**src/rtl/alu_pkg.sv**
```systemverilog
// rtl/alu_pkg.sv - shared op codes, FSM state encodings and helpers for alu_pipe
package alu_pkg;

    localparam int ALU_OP_W = 4;

    localparam logic [ALU_OP_W-1:0] ALU_OP_ADD  = 4'd0;
    localparam logic [ALU_OP_W-1:0] ALU_OP_SUB  = 4'd1;
    localparam logic [ALU_OP_W-1:0] ALU_OP_AND  = 4'd2;
    localparam logic [ALU_OP_W-1:0] ALU_OP_OR   = 4'd3;
    localparam logic [ALU_OP_W-1:0] ALU_OP_XOR  = 4'd4;
    localparam logic [ALU_OP_W-1:0] ALU_OP_SLT  = 4'd5;
    localparam logic [ALU_OP_W-1:0] ALU_OP_SLTU = 4'd6;
    localparam logic [ALU_OP_W-1:0] ALU_OP_SLL  = 4'd7;
    localparam logic [ALU_OP_W-1:0] ALU_OP_SRL  = 4'd8;
    localparam logic [ALU_OP_W-1:0] ALU_OP_SRA  = 4'd9;

    typedef enum logic {
        ALU_ST_IDLE  = 1'b0,
        ALU_ST_SHIFT = 1'b1
    } alu_state_t;

    function automatic logic is_shift_op(input logic [ALU_OP_W-1:0] op);
        return (op == ALU_OP_SLL) || (op == ALU_OP_SRL) || (op == ALU_OP_SRA);
    endfunction

endpackage

```
**src/rtl/alu_shift_serial.sv**
```systemverilog
// rtl/alu_shift_serial.sv - one-bit-per-cycle shifter: work register, down counter, latched direction
module alu_shift_serial
    import alu_pkg::*;
#(
    parameter int WIDTH = 64,
    localparam int SHW = $clog2(WIDTH)
) (
    input  logic                clk,
    input  logic                reset,
    input  logic                start,
    input  logic [ALU_OP_W-1:0] op,
    input  logic [WIDTH-1:0]    data,
    input  logic [SHW-1:0]      shamt,
    output logic                done,
    output logic [WIDTH-1:0]    result
);

    logic [WIDTH-1:0]    work;
    logic [SHW-1:0]      cnt;
    logic [ALU_OP_W-1:0] kind;

    // result is the work register after this cycle's one-bit step
    always_comb begin
        result = {1'b0, work[WIDTH-1:1]};
        case (kind)
            ALU_OP_SLL: result = {work[WIDTH-2:0], 1'b0};
            ALU_OP_SRA: result = {work[WIDTH-1], work[WIDTH-1:1]};
            default:    result = {1'b0, work[WIDTH-1:1]};
        endcase
    end

    assign done = (cnt == SHW'(1));

    always_ff @(posedge clk) begin
        if (reset) begin
            work <= '0;
            cnt  <= '0;
            kind <= ALU_OP_SRL;
        end else if (start) begin
            work <= data;
            cnt  <= shamt;
            kind <= op;
        end else if (cnt != '0) begin
            work <= result;
            cnt  <= cnt - SHW'(1);
        end
    end

endmodule

```
**src/rtl/alu_pipe.sv**
```systemverilog
// rtl/alu_pipe.sv - handshaked registered ALU; ALU_BARREL_SHIFT_EN selects single-cycle shifts
module alu_pipe
    import alu_pkg::*;
#(
    parameter int WIDTH = 64,
    localparam int SHW = $clog2(WIDTH)
) (
    input  logic                clk_i,
    input  logic                reset_i,
    input  logic                valid_i,
    output logic                ready_o,
    input  logic [ALU_OP_W-1:0] op_i,
    input  logic [WIDTH-1:0]    inA_i,
    input  logic [WIDTH-1:0]    inB_i,
    output logic                valid_o,
    input  logic                ready_i,
    output logic [WIDTH-1:0]    out_o,
    output logic                zero_o
);

    logic [SHW-1:0]   shamt;
    logic [WIDTH-1:0] alu_res;
    logic [WIDTH-1:0] load_val;
    logic             accept;
    logic             load;

    assign shamt  = inB_i[SHW-1:0];
    assign accept = valid_i && ready_o;

    always_comb begin
        alu_res = '0;
        case (op_i)
            ALU_OP_ADD:  alu_res = inA_i + inB_i;
            ALU_OP_SUB:  alu_res = inA_i - inB_i;
            ALU_OP_AND:  alu_res = inA_i & inB_i;
            ALU_OP_OR:   alu_res = inA_i | inB_i;
            ALU_OP_XOR:  alu_res = inA_i ^ inB_i;
            ALU_OP_SLT:  alu_res = {{(WIDTH-1){1'b0}}, ($signed(inA_i) < $signed(inB_i))};
            ALU_OP_SLTU: alu_res = {{(WIDTH-1){1'b0}}, (inA_i < inB_i)};
`ifdef ALU_BARREL_SHIFT_EN
            ALU_OP_SLL:  alu_res = inA_i << shamt;
            ALU_OP_SRL:  alu_res = inA_i >> shamt;
            ALU_OP_SRA:  alu_res = $unsigned($signed(inA_i) >>> shamt);
`else
            // only reaches the output when shamt is zero; otherwise the serial unit takes over
            ALU_OP_SLL, ALU_OP_SRL, ALU_OP_SRA: alu_res = inA_i;
`endif
            default:     alu_res = '0;
        endcase
    end

`ifdef ALU_BARREL_SHIFT_EN
    assign ready_o  = !valid_o || ready_i;
    assign load     = accept;
    assign load_val = alu_res;
`else
    alu_state_t       state;
    logic             shift_start;
    logic             shift_done;
    logic [WIDTH-1:0] shift_result;

    assign ready_o     = (state == ALU_ST_IDLE) && (!valid_o || ready_i);
    assign shift_start = accept && is_shift_op(op_i) && (shamt != '0);
    assign load        = (accept && !shift_start) || ((state == ALU_ST_SHIFT) && shift_done);
    assign load_val    = (state == ALU_ST_SHIFT) ? shift_result : alu_res;

    alu_shift_serial #(.WIDTH(WIDTH)) u_shift (
        .clk    (clk_i),
        .reset  (reset_i),
        .start  (shift_start),
        .op     (op_i),
        .data   (inA_i),
        .shamt  (shamt),
        .done   (shift_done),
        .result (shift_result)
    );

    always_ff @(posedge clk_i) begin
        if (reset_i) begin
            state <= ALU_ST_IDLE;
        end else begin
            case (state)
                ALU_ST_IDLE:  if (shift_start) state <= ALU_ST_SHIFT;
                ALU_ST_SHIFT: if (shift_done)  state <= ALU_ST_IDLE;
                default:      state <= ALU_ST_IDLE;
            endcase
        end
    end
`endif

    // a freshly loaded result wins over the drain of the previous one
    always_ff @(posedge clk_i) begin
        if (reset_i) begin
            valid_o <= 1'b0;
            out_o   <= '0;
            zero_o  <= 1'b1;
        end else if (load) begin
            valid_o <= 1'b1;
            out_o   <= load_val;
            zero_o  <= (load_val == '0);
        end else if (valid_o && ready_i) begin
            valid_o <= 1'b0;
        end
    end

endmodule

```
**config.mk**
```make
export PLATFORM = ihp-sg13g2
export DESIGN_NAME = alu_pipe
export DESIGN_NICKNAME = d
export VERILOG_FILES = /design/src/rtl/alu_pkg.sv /design/src/rtl/alu_shift_serial.sv /design/src/rtl/alu_pipe.sv
export SDC_FILE = /design/constraint.sdc
export NUM_CORES = 1
export LEC_CHECK = 0
export ABC_AREA = 0
export BUFFER_PORTS_ARGS = -buffer_cell sg13g2_buf_2
export CAP_MARGIN = 20
export CORE_ASPECT_RATIO = 0.5
export CORE_MARGIN = 25
export CORE_UTILIZATION = 59
export DETAILED_ROUTE_END_ITERATION = 10
export PLACE_DENSITY = 0.79
export SKIP_CTS_REPAIR_TIMING = 1
export SYNTH_ARGS = -nofsm -noshare
export SYNTH_HDL_FRONTEND = slang
export SYNTH_SLANG_ARGS = --single-unit
```
**constraint.sdc**
```tcl
create_clock -name clk_i -period 5.2 [get_ports clk_i]
set_clock_uncertainty 0.05 [all_clocks]
set_input_delay 0.26 -clock clk_i [delete_from_list [all_inputs] [get_ports clk_i]]
set_output_delay 0.26 -clock clk_i [all_outputs]
set_load 0.01 [all_outputs]
```
==> impl_metrics.csv, run 1 <==
group,metric,value,unit
status,outcome,"complete, but fails checks",
status,failed_checks,"max-fanout violations",
drt,wl_metal4,10900,µm
drt,detail-route-antenna-nets,0,
final_layout,drive_gt1_frac,0.0818,
final_layout,final_common_cell,"nor2_1",
worst_setup_path,timing.rr.end,"zero_o",
sta,min_period,4.09,ns
power,p_sw,0.00188,W
floorplanning,fp-row-count,46,
drt,viasPerCell,7.09,
drt,drt_wl_total,110000,µm
power,netSwitchingFraction,0.328,
drt,vias,25500,
clocking,cts-root-buf,"buf_16",
power,p_clk_frac,0.328,
power,comb_power_share,0.346,
clocking,cts-htree-levels,5,
grt,gr-total-overflow,0,
sta,period_share,0.786,
placement,place_hpwl,89400,µm
synth,synthCells,3295,
final_layout,num_antenna_cells,0,
grt,antenna_found_initial,0,
final_layout,n_fill_cell,3396,
worst_setup_path,r2r_slack,1.57,ns
placement,dpl_cell_area,0.0381,mm²
placement,port_buffers,202,
power,ir_drop,2.99,mV
synth,netlist_area,0.0370,mm²
power,power_leakage,1510,nW
synth,yosysTopAreaCellShare,0.187,
floorplanning,die_height,227,µm
sta,fin_setup_tns,0,ns
grt,grt_pass1_vias,23700,
sta,max_freq,0.245,GHz
floorplanning,die_x,404,µm
power,intPower,0.00386,W
power,power_density,142,mW/mm²
sta,hold_ws,0.0607,ns
worst_setup_path,crit_type,"in2reg",
floorplanning,nWellTaps,0,
worst_setup_path,cp.required,5.32,ns
worst_hold_path,hold_start,"reset_i",
worst_setup_path,crit_path_max_fanout,8,
synth,syn_area_per_cell,11.2,µm²
clocking,cts_buffers,49,
sta,slew_violations,0,
grt,grtUsageTotal,0.149,
worst_setup_path,start_kind,"input port",
synth,synth_seq_cells,141,
sta,hold_violations,0,
final_layout,final_cell_mix,"nor2_1 (397), a21oi_1 (394), buf_1 (311)",
synth,yosysSeqAreaShare,0.187,
drt,wire_per_inst,30.6,µm
clocking,clk_latency,0.30,ns
flow_run,maxCapViolCount,0,
sta,drv_fanout,1,
worst_setup_path,end_kind,"flop",
sta,relSlewSlack,0.657,
drt,wl_metal3,49100,µm
grt,grt_max_degree,17,
floorplanning,coreArea,0.0615,mm²
final_layout,areaGrowthSynthToFinish,9.07,%
power,sequentialPowerShare,0.325,
clocking,numClockSinks,141,
floorplanning,initial_core_util,0.602,
final_layout,num-nets-final,3717,
floorplanning,io_pins,203,
sta,setup_viol,0,
synth,synth_area_leaders,"dfrbpq_1 (19%), a21oi_1 (9.7%), nor2_1 (7.8%)",
final_layout,design_area,0.0404,mm²
worst_setup_path,r2r_cells,20,
synth,synth_cell_types,41,
final_layout,final_util,0.657,
synth,synth_top_cell_by_area,"dfrbpq_1",
clocking,cts_buffer_depth,3,
clocking,clkTransAtPathRegs,0.02,ns
drt,drcViolationCount,0,
synth,yosys_warnings,1,
clocking,cts_tree,"done",
worst_setup_path,critPathLaunch,"inA_i[2]",
placement,gp_congestion,0.593,
drt,routedLengthmetal2,48000,µm
power,power,0.00574,W
drt,first_iter_violations,2689,
worst_setup_path,timing.rr.start,"u_shift.kind[3]",
floorplanning,die_area,0.0919,mm²
worst_setup_path,endpoint,"zero_o",
sta,rsz0062_at_grt,"false",
grt,grt_pass1_wl,165000,µm
drt,first_pass_iters,5,
worst_hold_path,worstHoldPathType,"in2reg",
sta,tightestPinTransition,0.861,ns
worst_setup_path,arrival,4.20,ns
## routing by layer
layer   vias up  global-route usage  share of wire
Metal4      140              0.0111          0.099
Metal5        -             0.00604          0.019
Metal3     1758               0.243           0.45
Metal2    11600               0.348           0.44
Metal1    11900                   -              -
## logic make-up (layout without fill, tap and decap cells)
group	count (synthesis)	in the layout	share of synthesized area
other	1	141	0.000196
DFF	141	141	0.187
buffers and inverters	545	702	0.128
AOI/OAI and AO/OA	1039	1039	0.292
muxes	44	44	0.0216
xor gates and xnor gates	98	98	0.0384
and+or+nand+nor	1427	1427	0.333
## per-stage QoR
stage	setup slack, ns	std cells
floorplan	2.09	3435
global placement	1.12	3530
detailed placement	0.993	3530
CTS	1.33	3592
global route	1.11	3592
finish	1.11	3592
## worst min-delay path by stage
stage / to / cells past startpoint
after global routing: out_o[0] / 2
after CTS: out_o[0] / 2
after global placement: out_o[35] / 2
after floorplan: u_shift.kind[2] / 2
final: out_o[0] / 2
after detailed placement: out_o[0] / 2
## power groups by stage
| stage | logic [W] | clock network (W) | registers [W] |
|---|---|---|---|
| after global placement | 0.00184 | 0 | 0.00186 |
| after CTS | 0.00192 | 0.00188 | 0.00186 |
| after floorplan | 0.00143 | 0 | 0.00184 |
| after global routing | 0.00216 | 0.00194 | 0.00188 |
| after detailed placement | 0.00189 | 0 | 0.00187 |
| final | 0.00199 | 0.00188 | 0.00187 |
## state kept, by name, summed over array words and instances, names as in the netlist
name	flops
valid_o	1
u_shift.work	64
state	1
u_shift.cnt	6
u_shift.kind	4
out_o	64
zero_o	1
## Yosys cell counts (all sizes together)
library cell  number
a21o              79
a21oi            402
a221oi           167
a22oi             83
and2              75
and3              20
and4               8
buf              417
dfrbpq           141
dlygate4sd2        1
inv              127
mux2              44
nand2            307
nand2b           105
nand3            106
nand3b            20
nand4             37
nor2             402
nor2b            125
nor3              94
nor4              43
o21ai            308
or2               53
or3               22
or4               10
tiehi              1
xnor2             58
xor2              40
## worst max-delay path: stages
cell and delay (ns):
buf_2 0.07, buf_1 0.18, xnor2_1 0.25, nor4_2 0.16, a221oi_1 0.10, buf_1 0.18, or4_1 0.25, and4_1 0.13
o21ai_1 0.32, a22oi_1 0.22, o21ai_1 0.37, mux2_1 0.24, a221oi_1 0.13, a21o_1 0.13, o21ai_1 0.07, nor4_2 0.15
nand4_1 0.20, nor4_2 0.21, nand4_1 0.17, nor4_2 0.16, nand4_1 0.14, o21ai_1 0.10
## cell type report
cell class	count	area, µm²	area share
Clock inverter	13	70.8	0.00175
Sequential cell	141	6910	0.171
Clock buffer	49	2220	0.0550
Inverter	127	697	0.0172
Timing Repair Buffer	513	4090	0.101
Tie cell	141	1020	0.0253
Multi-Input combinational cell	2608	25400	0.628
(Power assumes the default switching activity.)
==> run 2: changes to the inputs <==
--- a/config.mk
+++ b/config.mk
@@ -10,7 +10,7 @@
 export CAP_MARGIN = 20
 export CORE_ASPECT_RATIO = 0.5
 export CORE_MARGIN = 25
-export CORE_UTILIZATION = 59
+export CORE_UTILIZATION = 57
 export DETAILED_ROUTE_END_ITERATION = 10
 export PLACE_DENSITY = 0.79
 export SKIP_CTS_REPAIR_TIMING = 1
==> constraint.sdc (replaced) <==
create_clock -name clk_i -period 3.35 [get_ports clk_i]
set_clock_uncertainty 0.05 [all_clocks]
set_input_delay 0.1675 -clock clk_i [delete_from_list [all_inputs] [get_ports clk_i]]
set_output_delay 0.1675 -clock clk_i [all_outputs]
set_load 0.01 [all_outputs]
==> run 2 against run 1 <==
Effect of this change:
- the flow finishes with violations (max-fanout violations, negative setup slack)
- total power increased by 60%
- via count up 8.3%
- sequential power up 55%
- clock power increased by 56%
- critical path depth rose by 8
- global-route usage increased by 0.38 points
- wire length up 6.3%
- setup slack worse by 1.4 ns
==> impl_metrics.csv, run 2 (same netlist as run 1, synthesis figures left out) <==
group,metric,value,unit
grt,busiest_layer,"Metal2",
final_layout,largestRegisters,"out_o (64), u_shift.work (64), u_shift.cnt (6)",
status,failed_checks,"max-fanout violations, negative setup slack",
grt,grtUsageTotal,0.153,
drt,first_iter_violations,2691,
clocking,cts_tree,"done",
final_layout,num_antenna_cells,0,
floorplanning,die_area,0.0945,mm²
floorplanning,coreArea,0.0640,mm²
grt,grtUsagemetal3,0.245,
grt,grt_pass1_vias,25300,
clocking,cts-htree-levels,5,
floorplanning,io_pins,203,
final_layout,num-nets-final,4161,
floorplanning,die_x,411,µm
sta,max_freq,0.275,GHz
drt,vias,27600,
sta,setup_ws,-0.284,ns
worst_setup_path,start_kind,"input port",
grt,grt.metal4_usage,0.0141,
final_layout,drive_gt1_frac,0.0966,
worst_setup_path,end_kind,"flop",
placement,port_buffers,202,
placement,place_inst,3933,
status,outcome,"complete, but fails checks",
worst_setup_path,crit_path_max_fanout,4,
placement,gp_congestion,0.568,
clocking,cts_buffers,49,
clocking,cts-root-buf,"buf_16",
final_layout,finalNonFillerCells,4036,
sta,setup_viol,1,
worst_setup_path,worst_path_most_repeated_cell,"buf_1",
sta,min_period,3.63,ns
grt,metal2_usage,0.366,
drt,detail-route-antenna-nets,0,
drt,wire_per_inst,29.0,µm
floorplanning,fp-row-count,47,
worst_hold_path,worstHoldPathType,"in2reg",
worst_setup_path,crit_path_top_delay_cell,"nor4_2",
drt,drt_wl_total,117000,µm
worst_setup_path,arrival,3.73,ns
worst_setup_path,critPathLaunch,"inB_i[0]",
clocking,cts_buffer_depth,3,
grt,antenna_found_initial,0,
sta,relSlewSlack,0.702,
power,power,0.00917,W
final_layout,final_common_cell,"buf_1",
power,power_density,208,mW/mm²
worst_setup_path,timing.rr.start,"u_shift.kind[3]",
power,power_leakage,1490,nW
grt,grt_pass1_wl,174000,µm
final_layout,areaGrowthSynthToFinish,19.2,%
drt,wl_metal4,14000,µm
sta,slew_violations,0,
sta,fin_setup_tns,-0.284,ns
flow_run,maxCapViolCount,0,
drt,wl_metal3,51100,µm
sta,tightestPinTransition,0.746,ns
sta,rsz0062_at_grt,"true",
sta,drv_fanout,1,
floorplanning,nWellTaps,0,
clocking,numClockSinks,141,
grt,gr-total-overflow,0,
worst_setup_path,cp.required,3.45,ns
drt,first_pass_iters,5,
sta,period_share,1.08,
grt,grt_max_degree,17,
drt,routedLengthmetal2,50600,µm
worst_hold_path,hold_start,"inA_i[62]",
worst_setup_path,crit_type,"in2reg",
clocking,clkTransAtPathRegs,0.02,ns
power,ir_drop,6.81,mV
placement,place_hpwl,93600,µm
sta,hold_violations,0,
floorplanning,initial_core_util,0.579,
floorplanning,die_height,230,µm
worst_setup_path,max_stage_delay,0.21,ns
drt,drcViolationCount,0,
sta,hold_ws,0.0618,ns
drt,viasPerCell,6.83,
final_layout,final_cell_mix,"buf_1 (668), nor2_1 (397), a21oi_1 (391)",
clocking,clk_latency,0.29,ns
run 2: cell types whose count changed in the layout (fill, tap and decap cells not counted), moves of 2 or more:
cell	delta
buf_1	+357
buf_2	+61
buf_8	+13
buf_4	+11
nor4_1	-4
nor4_2	+4
a21oi_1	-3
a21oi_2	+3
nand2b_1	-2
nand2b_2	+2
run 2: report_power, final:
part	switching [W]	internal, W
combinational	0.00206	0.00127
sequential	0.000155	0.00274
clock	0.000811	0.00213
run 2: final cells by class:
class	count	area, µm²
clock buffers	49	2220
clock inverters	13	70.8
fillers	3323	19800
inverters	127	697
multi-input cells	2608	25500
flip-flops and latches	141	6910
tie cells	141	1020
repair buffers	957	7760
run 2: worst paths after layout:
check,end,slack (ns),depth (start not counted)
worst max-delay path,zero_o,-0.28,30
worst min-delay path,u_shift.work[62],0.06,3
worst max register to register,zero_o,-0.15,24
worst min register to register,out_o[53],0.24,2
run 2: per-layer routing:
metal | part of all wire | vias up
Metal5 | 0.011 | -
Metal4 | 0.12 | 127
Metal3 | 0.44 | 2258
Metal2 | 0.43 | 12300
Metal1 | - | 12900
run 2: critical path: cells and delay by family:
family	cells	cell delay (ns)
AO/OA/AOI/OAI	3	0.35
buffers and inverters	13	0.96
AND/OR/NAND/NOR	14	2.22
run 2: through the flow:
stage | area, µm² | setup WS (ns) | util
floorplan | 38100 | 0.331 | -
global placement | 41400 | -0.293 | 0.647
detailed placement | 41400 | -0.392 | 0.647
CTS | 43700 | -0.312 | 0.683
global route | 44100 | -0.443 | 0.690
finish | 44100 | -0.284 | 0.690
